## config.mk

```make
export PLATFORM = ihp-sg13g2
export DESIGN_NAME = alu_arbiter
export DESIGN_NICKNAME = d
export VERILOG_FILES = /design/src/rtl/alu_arbiter.sv
export SDC_FILE = /design/constraint.sdc
export NUM_CORES = 1
export LEC_CHECK = 0
export ABC_AREA = 0
export BUFFER_PORTS_ARGS = -buffer_cell sg13g2_buf_2
export CAP_MARGIN = 5
export CELL_PAD_IN_SITES_DETAIL_PLACEMENT = 0
export CELL_PAD_IN_SITES_GLOBAL_PLACEMENT = 1
export CORE_ASPECT_RATIO = 1.75
export CORE_UTILIZATION = 30
export DETAILED_ROUTE_END_ITERATION = 6
export PLACE_DENSITY_LB_ADDON = 0.1
export SLEW_MARGIN = 10
export SYNTH_ARGS = -nofsm -noshare
export SYNTH_HDL_FRONTEND = slang
export SYNTH_SLANG_ARGS = --single-unit
```

## constraint.sdc

```tcl
create_clock -name clk -period 1.5 [get_ports clk]
set_input_delay 0.3 -clock clk [delete_from_list [all_inputs] [get_ports clk]]
set_output_delay 0.3 -clock clk [all_outputs]
set_load 0.05 [all_outputs]
```

## src/rtl/alu_arbiter.sv

```systemverilog
`default_nettype none
// ============================================================================
// Module   : alu_arbiter
// Brief    : Two-port arbiter that sequences requests through a shared 8-bit
//            combinational alu with registered alu inputs.
// Revision : 1.0 - initial release
// ============================================================================
module alu_arbiter #(
  parameter int RR_EN = 1,
  parameter int CNT_W = 16
) (
  input  logic             clk,
  input  logic             rst,
  input  logic             req0_valid,
  output logic             req0_ready,
  input  logic [7:0]       req0_a,
  input  logic [7:0]       req0_b,
  input  logic [3:0]       req0_op,
  output logic             rsp0_valid,
  input  logic             rsp0_ready,
  input  logic             req1_valid,
  output logic             req1_ready,
  input  logic [7:0]       req1_a,
  input  logic [7:0]       req1_b,
  input  logic [3:0]       req1_op,
  output logic             rsp1_valid,
  input  logic             rsp1_ready,
  output logic [7:0]       rsp_c,
  output logic             rsp_z,
  output logic             rsp_n,
  output logic [7:0]       alu_a,
  output logic [7:0]       alu_b,
  output logic [3:0]       alu_op,
  input  logic [7:0]       alu_c,
  output logic             busy,
  output logic [CNT_W-1:0] op_count
);

  typedef enum logic [1:0] {
    ST_IDLE = 2'd0,
    ST_EXEC = 2'd1,
    ST_RESP = 2'd2
  } state_t;

  localparam logic [CNT_W-1:0] c_CNT_ONE = {{(CNT_W-1){1'b0}}, 1'b1};

  state_t           r_state;
  state_t           w_state_nxt;
  logic             r_grant;
  logic             r_last_grant;
  logic [7:0]       r_alu_a;
  logic [7:0]       r_alu_b;
  logic [3:0]       r_alu_op;
  logic [7:0]       r_c;
  logic             r_z;
  logic             r_n;
  logic [CNT_W-1:0] r_op_count;

  logic             w_any;
  logic             w_grant;
  logic             w_rsp_hs;

  assign w_any = req0_valid | req1_valid;

  // w_grant is only meaningful while w_any is high
  always_comb begin
    w_grant = 1'b0;
    if (RR_EN != 0) begin
      if (req0_valid && req1_valid) w_grant = ~r_last_grant;
      else                          w_grant = req1_valid;
    end else begin
      w_grant = ~req0_valid;
    end
  end

  assign w_rsp_hs = (r_state == ST_RESP) &&
                    ((!r_grant && rsp0_ready) || (r_grant && rsp1_ready));

  always_ff @(posedge clk) begin
    if (rst) r_state <= ST_IDLE;
    else     r_state <= w_state_nxt;
  end

  always_comb begin
    w_state_nxt = r_state;
    case (r_state)
      ST_IDLE: if (w_any)    w_state_nxt = ST_EXEC;
      ST_EXEC:               w_state_nxt = ST_RESP;
      ST_RESP: if (w_rsp_hs) w_state_nxt = ST_IDLE;
      default:               w_state_nxt = ST_IDLE;
    endcase
  end

  always_ff @(posedge clk) begin
    if (rst) begin
      r_grant      <= 1'b0;
      r_last_grant <= 1'b1;
      r_alu_a      <= 8'h00;
      r_alu_b      <= 8'h00;
      r_alu_op     <= 4'h0;
      r_c          <= 8'h00;
      r_z          <= 1'b0;
      r_n          <= 1'b0;
      r_op_count   <= '0;
    end else begin
      case (r_state)
        ST_IDLE: begin
          if (w_any) begin
            r_grant  <= w_grant;
            r_alu_a  <= w_grant ? req1_a  : req0_a;
            r_alu_b  <= w_grant ? req1_b  : req0_b;
            r_alu_op <= w_grant ? req1_op : req0_op;
          end
        end
        ST_EXEC: begin
          r_c <= alu_c;
          r_z <= (alu_c == 8'h00);
          r_n <= alu_c[7];
        end
        ST_RESP: begin
          if (w_rsp_hs) begin
            r_op_count   <= r_op_count + c_CNT_ONE;
            r_last_grant <= r_grant;
          end
        end
        default: ;
      endcase
    end
  end

  assign req0_ready = (r_state == ST_IDLE) && w_any && !w_grant;
  assign req1_ready = (r_state == ST_IDLE) && w_any &&  w_grant;
  assign rsp0_valid = (r_state == ST_RESP) && !r_grant;
  assign rsp1_valid = (r_state == ST_RESP) &&  r_grant;
  assign rsp_c      = r_c;
  assign rsp_z      = r_z;
  assign rsp_n      = r_n;
  assign alu_a      = r_alu_a;
  assign alu_b      = r_alu_b;
  assign alu_op     = r_alu_op;
  assign busy       = (r_state != ST_IDLE);
  assign op_count   = r_op_count;

endmodule
`default_nettype wire

```

Word level (Yosys, flattened, before mapping)

Cells that the tools add are included.

Bitwise operators: 2
Reductions and logical operators: 18
Equal/unequal tests: 4
$add $sub $neg: 1
Multiplexer cells: 7

Operator list:

| kind                                                             | number |
|---|---|
| 16-bit by 1-bit adder with 16-bit output (second input constant) | 1 |
| 8-bit 2-to-1 mux                                                 | 2 |
| 1-bit logical AND                                                | 9 |
| 8-bit zero test                                                  | 1 |
| 2-bit case mux with 3 select lines                               | 1 |
| 2-bit AND reduction                                              | 3 |
| 2-bit 2-to-1 mux                                                 | 2 |
| 4-bit 2-to-1 mux                                                 | 1 |
| 2-bit != test (second input constant)                            | 2 |
| 2-bit by 1-bit == test with 1-bit output (second input constant) | 1 |
| 2-bit == test (second input constant)                            | 1 |
| 1-bit zero test                                                  | 2 |
| 2-bit zero test                                                  | 1 |
| 2-bit nonzero test                                               | 1 |
| 1-bit logical OR                                                 | 1 |
| 1-bit 2-to-1 mux                                                 | 1 |
| 1-bit NOT                                                        | 1 |
| 1-bit OR                                                         | 1 |

Logic and storage cells: 42
Register bits after elaboration: 50
Output and inout port bits: 51
Input port bits: 54

Longest topological paths before layout

Gate-level depths: netlist of the first run.

Depth after elaboration: 6
Mapped depth: 7
Mapped depth without buffers: 4

Worst setup path before layout of the first run

OpenSTA, ideal clock, no wires.

Path kind: register to register
Start point: register r_op_count[2] (netlist: op_count[2])
End point: register r_op_count[14] (netlist: op_count[14])
Path buffers: 0
Slack: 0.185 ns
Stages on the path, launching flop included: 5
Period minus slack after synthesis: 1.315 ns
Setup time: 0.122 ns
Arrival time: 1.193 ns
Data required time: 1.378 ns
Cells stage by stage: dfrbpq_1 > and4_1 > nand4_1 > nor4_1 > mux2_1

Longest elaborated chain between the ends: 1

RTL lines:

| element                                  | line | source |
|---|---|---|
| start: declaration                       | 57   | `logic [CNT_W-1:0] r_op_count;` |
| start signal: assignment                 | 122  | `r_op_count <= r_op_count + c_CNT_ONE;` |
| 16-bit by 1-bit adder with 16-bit output | 122  |  |

Every way passes these cells.
A chain may end at the register's enable or synchronous reset.

Final worst setup path of the first run

Start point: register r_state[0]
End point: output req0_ready

Longest elaborated chain between the ends: 3

RTL lines:

| element                        | line | source |
|---|---|---|
| start: declaration             | 47   | `state_t r_state;` |
| start signal: assignment       | 81   | `else r_state <= w_state_nxt;` |
| 2-bit zero test                | 131  | `assign req0_ready = (r_state == ST_IDLE) && w_any && !w_grant;` |
| 1-bit logical AND (2 in a row) | 131  |  |
| end: declaration               | 15   | `output logic req0_ready,` |

Every way passes these cells.

==> impl_metrics.py, run 1 <==
metrics = {
    "setup_path": {
        "r2r_slack_ns": 0.24,
        "critical_path.top_delay_family": "simple AND/OR/NAND/NOR gates",
        "cp-start-kind": "flip-flop",
        "regToRegEndpoint": "op_count[14]",
        "critPathMaxFanout": 8,
        "worstSetupPathType": "flip-flop to primary output",
        "endpoint_kind": "primary output",
        "r2r_start": "op_count[2]",
        "r2r_cells": 4,
        "required_ns": 1.20,
        "cp_cell_sequence": "nor2_1 -> and3_1 -> buf_2",
        "arrival_ns": 1.08,
        "path_buf_inv": 1,
        "cp_slowest_stage_delay_ns": 0.31,
        "crit_slowest_cell": "and3_1",
    },
    "global_route": {
        "overflow": 0,
        "grt_pass1_vias": 2362,
        "grt_pass1_wl_um": 16100,
        "antenna_found_initial": 0,
        "grt_start_max_net_pins": 9,
        "grtUsageTotal": 0.0621,
    },
    "layout": {
        "syn2layout_area_growth_pct": 37.1,
        "nets": 487,
        "n_antenna_cell": 0,
        "drive_above_1_share": 0.269,
        "final_core_util": 0.425,
    },
    "route": {
        "avgRoutedWirePerCell_um": 23.7,
        "dr.pass1.iters": 4,
        "detail-route-antenna-nets": 0,
        "drc_errors": 0,
        "vias": 2174,
        "wl_um": 10400,
        "drt-vias-per-instance": 4.96,
        "drt_iter0_drc": 86,
    },
    "sta": {
        "maxSlewViolCount": 0,
        "rsz0062_at_grt": "no",
        "hold_violations": 0,
        "min_period_ns": 1.38,
        "setup_ws_ns": 0.123,
        "max_freq_mhz": 726,
        "setup_viol": 0,
        "fanout_violations": 0,
        "relSlewSlack": 0.879,
        "tns_ns": 0,
        "period_share": 0.918,
        "worst_pin_slew_ns": 0.303,
        "skew_ns": 0.00307,
    },
    "clock_tree": {
        "post-cts-setup-buffers": 0,
        "h-tree-depth": 3,
        "cts_hold_buf": 0,
        "cts_sinks": 49,
        "cts.path.max_buffers": 2,
        "insertion_delay_ns": 0.18,
        "cts-resized-gates": 0,
        "cts_tree": "done",
        "clk_pin_slew_ns": 0.03,
        "clock-root-buffer": "buf_8",
        "cts_buffers": 9,
    },
    "synth": {
        "synth_area_um2": 4330,
        "seq_area_frac_synth": 0.554,
        "synth_warnings": 1,
        "ys_seq_elements": 49,
        "synth.distinct_cells": 25,
        "syn-instance-count": 261,
        "syn_area_per_cell_um2": 16.6,
    },
    "floorplanning": {
        "io_pins": 105,
        "die_h_um": 194,
        "fp.dieArea_um2": 24400,
        "n_tap_cell": 0,
        "rows": 41,
        "core_um2": 14000,
        "die_w_um": 126,
        "start_util": 0.310,
    },
    "worst_hold_path": {
        "whs_endpoint": "r_state[1]",
        "hp-start": "rst",
        "hold_class": "input port to flip-flop",
        "holdPathStages": 2,
    },
    "pwr": {
        "p_leak_nw": 522,
        "ir_worst_vdd_mv": 3.25,
        "power.density_nw_per_um2": 529,
        "power_w": 0.00314,
    },
    "place": {
        "place.gp.congestion": 0.544,
        "dpl.hpwl_um": 8520,
        "place_worst_setup_slack_ns": 0.176,
        "port_buffers": 104,
    },
    "run_status": {
        "status": "completed",
    },
    "run": {
        "cap_violations": 0,
    },
}
## cell usage in the layout (no fill, tap or decap)
cell and count:
tiehi 49, a22oi_1 17, nand2b_1 2, nand4_1 4, xnor2_1 2, nor2_1 15, buf_1 22, buf_8 9
mux2_1 7, and4_1 2, dfrbpq_1 49, buf_2 108, nor4_1 5, a21oi_1 39, nor3_1 9, nand2_1 42
and3_1 5, nor2b_2 1, or3_1 1, nand3_1 5, o21ai_1 8, nand3b_1 4, and2_1 2, xor2_1 2
nor2b_1 10, inv_1 19
## area by class of cell
cell class	count	area [um2]
Fill cell	911	8040
Sequential cell	49	2400
Multi-Input combinational cell	182	1730
Timing Repair Buffer	130	1140
Tie cell	49	356
Clock buffer	9	212
Inverter	12	65.3
Clock inverter	7	38.1
## sequential cells by signal (all words and copies together) (netlist names), 2 cells and up
| signal | count |
|---|---|
| alu_b | 8 |
| alu_a | 8 |
| r_state | 2 |
| rsp_c | 8 |
| alu_op | 4 |
| op_count | 16 |
## logic make-up after synthesis
| logic type | Yosys count | share of synthesized area |
|---|---|---|
| AOI/OAI and AO/OA | 64 | 0.141 |
| muxes | 7 | 0.0293 |
| DFF | 49 | 0.554 |
| other | 1 | 0.00168 |
| and+or+nand+nor | 107 | 0.216 |
| buffers and inverters | 29 | 0.0448 |
| xor gates and xnor gates | 4 | 0.0134 |
## power by group
group	switching (W)	internal, W
Sequential	0.0000286	0.00187
Clock	0.000349	0.000456
Combinational	0.000295	0.000148
## worst max-delay path by stage
| stage | endpoint | start | cells past startpoint |
|---|---|---|---|
| after global routing | req0_ready | r_state[1] | 3 |
| after floorplan | op_count[14] | op_count[2] | 4 |
| final | req0_ready | r_state[0] | 3 |
| after global placement | alu_a[6] | req0_valid | 6 |
| after CTS | req0_ready | r_state[0] | 3 |
| after detailed placement | alu_a[6] | req0_valid | 6 |
## cells in the mapped netlist
cell / n / share of area
a21oi_1: 39 / 0.082
nand3b_1: 4 / 0.012
or3_1: 1 / 0.0029
and3_1: 5 / 0.015
nand2_1: 42 / 0.070
o21ai_1: 8 / 0.017
nand4_1: 4 / 0.010
and4_1: 2 / 0.0067
xnor2_1: 2 / 0.0067
buf_2: 3 / 0.0063
nor2b_1: 10 / 0.021
nand3_1: 5 / 0.010
a22oi_1: 17 / 0.043
nor2_1: 15 / 0.025
nor2b_2: 1 / 0.0029
nand2b_1: 2 / 0.0042
inv_1: 12 / 0.015
buf_1: 14 / 0.023
tiehi: 1 / 0.0017
dfrbpq_1: 49 / 0.55
mux2_1: 7 / 0.029
nor4_1: 5 / 0.013
and2_1: 2 / 0.0042
xor2_1: 2 / 0.0067
nor3_1: 9 / 0.019
## routing by layer
metal | routed length (um) | GRT usage | vias to the layer above
Metal3 | 4190 | 0.0867 | 2
Metal4 | 8 | 0 | 0
Metal5 | 0 | 0 | -
Metal2 | 6200 | 0.173 | 930
Metal1 | - | - | 1242
## through the flow
step,hold WS [ns],instances,instance area (um2)
2_1_floorplan,0.305,309,4680
3_3_place_gp,0.281,422,5690
3_5_place_dp,0.288,422,5690
4_1_cts,0.278,438,5940
5_1_grt,0.284,438,5940
6_report,0.281,438,5940
Note: power is estimated with default switching activity, not from simulation.
==> inputs of run 2 (changes only) <==
- RECOVER_POWER: default -> 50
==> run 2 against run 1 <==
Compared with the run above:
- first-iteration DRC count shrank 12%
- worst hold slack about the same
- routed wire length about the same
- die area is the same
- highest routed layer unchanged
==> impl_metrics.py, run 2 (synthesized netlist as in run 1, its figures left out) <==
metrics = {
    "run_status": {
        "status": "completed",
    },
    "sta": {
        "maxSlewViolCount": 0,
        "max_freq_mhz": 726,
        "hold_violations": 0,
        "skew_ns": 0.00300,
        "period_share": 0.918,
        "tns_ns": 0,
        "setup_viol": 0,
        "rsz0062_at_grt": "no",
        "min_period_ns": 1.38,
        "fanout_violations": 0,
        "relSlewSlack": 0.880,
        "worst_pin_slew_ns": 0.301,
    },
    "layout": {
        "drive_above_1_share": 0.169,
        "final_area_um2": 5860,
        "n_antenna_cell": 0,
        "largest_reg_flops": 16,
        "layout_commonest_cell": "buf_1",
        "syn2layout_area_growth_pct": 35.3,
        "nets": 487,
        "mostFrequentLayoutCells": "66 x buf_1, 64 x buf_2, 49 x dfrbpq_1, 49 x tiehi, 42 x nand2_1",
    },
    "global_route": {
        "grt_start_max_net_pins": 9,
        "grt_pass1_vias": 2362,
        "grt_pass1_wl_um": 16100,
        "overflow": 0,
        "antenna_found_initial": 0,
        "grtUsageTotal": 0.0621,
    },
    "pwr": {
        "p_leak_nw": 522,
        "power.density_nw_per_um2": 533,
        "ir_worst_vdd_mv": 3.50,
    },
    "setup_path": {
        "r2r_cells": 4,
        "required_ns": 1.20,
        "crit_slowest_cell": "and3_1",
        "cp-start-kind": "flip-flop",
        "worstSetupPathType": "flip-flop to primary output",
        "timing.critical_path.to": "req0_ready",
        "critPathMaxFanout": 8,
        "r2r_start": "op_count[2]",
        "arrival_ns": 1.08,
        "crit_path_start": "r_state[0]",
        "r2r_slack_ns": 0.25,
        "cp_slowest_stage_delay_ns": 0.31,
        "regToRegEndpoint": "op_count[14]",
        "cp_cell_sequence": "nor2_1 -> and3_1 -> buf_2",
        "endpoint_kind": "primary output",
    },
    "route": {
        "drt-vias-per-instance": 4.98,
        "drc_errors": 0,
        "metal2Wirelength_um": 6210,
        "vias": 2181,
        "wl_um": 10400,
        "dr.pass1.iters": 4,
        "route.metal3.wl_um": 4160,
        "wl_metal4_um": 23,
        "avgRoutedWirePerCell_um": 23.7,
        "detail-route-antenna-nets": 0,
        "drt_iter0_drc": 76,
    },
    "floorplanning": {
        "start_util": 0.310,
        "core_um2": 14000,
        "rows": 41,
        "n_tap_cell": 0,
        "die_w_um": 126,
        "fp.dieArea_um2": 24400,
        "die_h_um": 194,
        "io_pins": 105,
    },
    "clock_tree": {
        "clock-root-buffer": "buf_8",
        "cts_hold_buf": 0,
        "cts_tree": "done",
        "clk_pin_slew_ns": 0.03,
        "cts_buffers": 9,
        "cts-resized-gates": 0,
        "insertion_delay_ns": 0.18,
        "post-cts-setup-buffers": 0,
        "cts_sinks": 49,
        "h-tree-depth": 3,
        "cts.path.max_buffers": 2,
    },
    "place": {
        "dpl.hpwl_um": 8520,
        "place.gp.congestion": 0.544,
        "port_buffers": 104,
        "postPlaceCellArea_um2": 5690,
    },
    "run": {
        "cap_violations": 0,
    },
    "worst_hold_path": {
        "hold_class": "input port to flip-flop",
    },
}
run 2: cell type report:
type | count | area [um2]
inverter | 12 | 65.3
clock buffer | 9 | 212
clock inverter | 7 | 38.1
tie | 49 | 356
fill | 927 | 8120
sequential | 49 | 2400
timing repair buffer | 130 | 1060
multi-input combinational | 182 | 1730
run 2: through the flow:
stage	setup slack [ns]	power, W	std cells	hold WS [ns]	utilization
6_report	0.123	0.00313	438	0.281	0.419
3_3_place_gp	0.188	0.00236	422	0.281	0.407
5_1_grt	0.0108	0.00326	438	0.284	0.419
3_5_place_dp	0.176	0.00236	422	0.288	0.407
4_1_cts	0.0758	0.00318	438	0.278	0.425
2_1_floorplan	0.185	0.00219	309	0.305	-
run 2: critical path: cells and delay by family, from the launching register on:
kind	cells	cell delay, ns
simple gates	2	0.49
buf+inv	1	0.21
flops	1	0.20
run 2: per-layer routing:
layer   part of all wire  vias to the layer above  global-route usage
Metal4            0.0022                        0                   0
Metal2              0.60                      933               0.173
Metal3              0.40                        6              0.0867
Metal5                 0                        -                   0
Metal1                 -                     1242                   -
run 2: worst min path at each step:
| stage | from | to | slack, ns | depth (start not counted) |
|---|---|---|---|---|
| global placement | alu_a[0] | alu_a[0] | 0.28 | 2 |
| CTS | rst | r_state[1] | 0.28 | 2 |
| global route | alu_c[1] | rsp_c[1] | 0.28 | 3 |
| finish | rst | r_state[1] | 0.28 | 2 |
| floorplan | r_last_grant | r_last_grant | 0.30 | 2 |
| detailed placement | alu_b[5] | alu_b[5] | 0.29 | 2 |
run 2: power breakdown:
part           total, W  internal, W  switching, W
Combinational  0.000429     0.000133      0.000295
Sequential      0.00189      0.00187     0.0000281
Clock          0.000804     0.000456      0.000348
Total           0.00313      0.00245      0.000671
==> inputs of run 3 (changes only) <==
- PLACE_DENSITY: default -> 0.72
- PLACE_DENSITY_LB_ADDON: 0.1 -> default
==> run 3 against run 2 <==
Compared with the run above:
- largest cell class unchanged
- routed wire length is 0.48% higher
- cell area down 0.56%
- cell count down 0.68%
- worst setup slack improved by 0.076 ns
- total power fell by 0.20%
- core utilization decreased by 0.23 points
- register-to-register slack got worse by 0.04 ns
==> impl_metrics.py, run 3 (synthesized netlist as in run 1, its figures left out) <==
metrics = {
    "clock_tree": {
        "clock-root-buffer": "buf_8",
        "insertion_delay_ns": 0.18,
        "cts_tree": "done",
        "cts_hold_buf": 0,
        "cts.path.max_buffers": 2,
        "clk_pin_slew_ns": 0.03,
        "cts_sinks": 49,
        "cts_buffers": 9,
        "cts-resized-gates": 0,
        "post-cts-setup-buffers": 0,
        "h-tree-depth": 3,
    },
    "sta": {
        "setup_viol": 0,
        "worst_pin_slew_ns": 0.314,
        "period_share": 0.868,
        "fanout_violations": 0,
        "hold_violations": 0,
        "rsz0062_at_grt": "no",
        "relSlewSlack": 0.875,
        "skew_ns": 0.00233,
        "tns_ns": 0,
        "min_period_ns": 1.30,
        "max_freq_mhz": 768,
        "maxSlewViolCount": 0,
    },
    "floorplanning": {
        "io_pins": 105,
        "die_w_um": 126,
        "start_util": 0.310,
        "n_tap_cell": 0,
        "fp.dieArea_um2": 24400,
        "die_h_um": 194,
        "core_um2": 14000,
        "rows": 41,
    },
    "route": {
        "drt_iter0_drc": 101,
        "avgRoutedWirePerCell_um": 24.0,
        "metal2Wirelength_um": 6450,
        "dr.pass1.iters": 4,
        "drt-vias-per-instance": 5.14,
        "drc_errors": 0,
        "detail-route-antenna-nets": 0,
        "route.metal3.wl_um": 3910,
        "wl_metal4_um": 82,
        "wl_um": 10400,
        "vias": 2237,
    },
    "layout": {
        "mostFrequentLayoutCells": "69 x buf_1, 58 x buf_2, 49 x dfrbpq_1, 49 x tiehi, 42 x nand2_1",
        "drive_above_1_share": 0.156,
        "syn2layout_area_growth_pct": 34.5,
        "n_antenna_cell": 0,
        "largest_reg_flops": 16,
        "num-fill-cells": 949,
        "layout_commonest_cell": "buf_1",
        "final_cells": 435,
        "nets": 484,
    },
    "setup_path": {
        "arrival_ns": 1.00,
        "crit_path_start": "r_state[0]",
        "endpoint_kind": "primary output",
        "r2r_slack_ns": 0.21,
        "required_ns": 1.20,
        "regToRegEndpoint": "op_count[13]",
        "critPathMaxFanout": 7,
        "r2r_start": "op_count[2]",
        "cp-start-kind": "flip-flop",
        "r2r_cells": 4,
        "worstSetupPathType": "flip-flop to primary output",
    },
    "pwr": {
        "power_w": 0.00312,
        "seq_power_share": 0.607,
        "swShare": 0.214,
        "clock_power_share": 0.257,
        "comb_power_share": 0.137,
        "p_leak_nw": 520,
        "ir_worst_vdd_mv": 5.25,
        "switching_power_w": 0.000668,
        "power.density_nw_per_um2": 535,
        "internal-power_w": 0.00245,
    },
    "place": {
        "placedCellCount": 419,
        "dpl.hpwl_um": 8640,
        "place.gp.congestion": 0.553,
        "port_buffers": 104,
    },
    "global_route": {
        "antenna_found_initial": 0,
        "grt_start_max_net_pins": 9,
        "overflow": 0,
        "grt_pass1_wl_um": 15800,
        "grt_pass1_vias": 2304,
        "grtUsageTotal": 0.0615,
    },
    "worst_hold_path": {
        "holdPathStages": 2,
        "hp-start": "alu_b[1]",
        "hold_class": "flip-flop to flip-flop",
        "whs_endpoint": "alu_b[1]",
    },
    "run_status": {
        "status": "completed",
    },
    "run": {
        "cap_violations": 0,
    },
}
==> run 3: cell types whose count changed in the layout (fill, tap and decap cells not counted) <==
cell and change:
buf_2 -6, buf_1 +3
==> run 3: worst max path at each step <==
stage / endpoint / slack [ns]
floorplan: op_count[14] / 0.18
global placement: op_count[13] / 0.14
detailed placement: op_count[13] / 0.11
CTS: req1_ready / 0.17
global route: req1_ready / 0.1
finish: req1_ready / 0.20
==> run 3: layout make-up <==
cell class,instances,area [um2],area share
clock buffers,9,212,0.0364
clock inverters,7,38.1,0.00654
inverters,12,65.3,0.0112
multi-input cells,182,1730,0.297
flip-flops and latches,49,2400,0.412
tie cells,49,356,0.0610
repair buffers,127,1030,0.176
==> run 3: critical path, stage by stage, from the launching register on <==
cell and delay (ns):
dfrbpq_1 0.20, nor2_1 0.15, and3_1 0.28, buf_2 0.20
==> run 3: metrics by stage <==
step / util / setup WS [ns] / hold WS, ns / cell area, um2
after detailed placement: 0.405 / 0.112 / 0.286 / 5660
after CTS: 0.423 / 0.166 / 0.287 / 5910
after floorplan: - / 0.185 / 0.305 / 4680
after global routing: 0.417 / 0.0986 / 0.292 / 5830
final: 0.417 / 0.198 / 0.290 / 5830
after global placement: 0.405 / 0.141 / 0.280 / 5660
==> run 3: routing by layer <==
layer / vias to the layer above / share of wire / track usage
Metal4: 0 / 0.0079 / 0
Metal1: 1239 / - / -
Metal3: 16 / 0.37 / 0.0753
Metal5: - / 0 / 0
Metal2: 982 / 0.62 / 0.186
==> run 3: power by group through the flow <==
| stage | registers [W] | clock network, W | logic, W |
|---|---|---|---|
| final | 0.00189 | 0.000800 | 0.000427 |
| after global routing | 0.00190 | 0.000880 | 0.000467 |
| after CTS | 0.00189 | 0.000832 | 0.000446 |
| after detailed placement | 0.00191 | 0 | 0.000445 |
| after global placement | 0.00191 | 0 | 0.000442 |
| after floorplan | 0.00201 | 0 | 0.000173 |
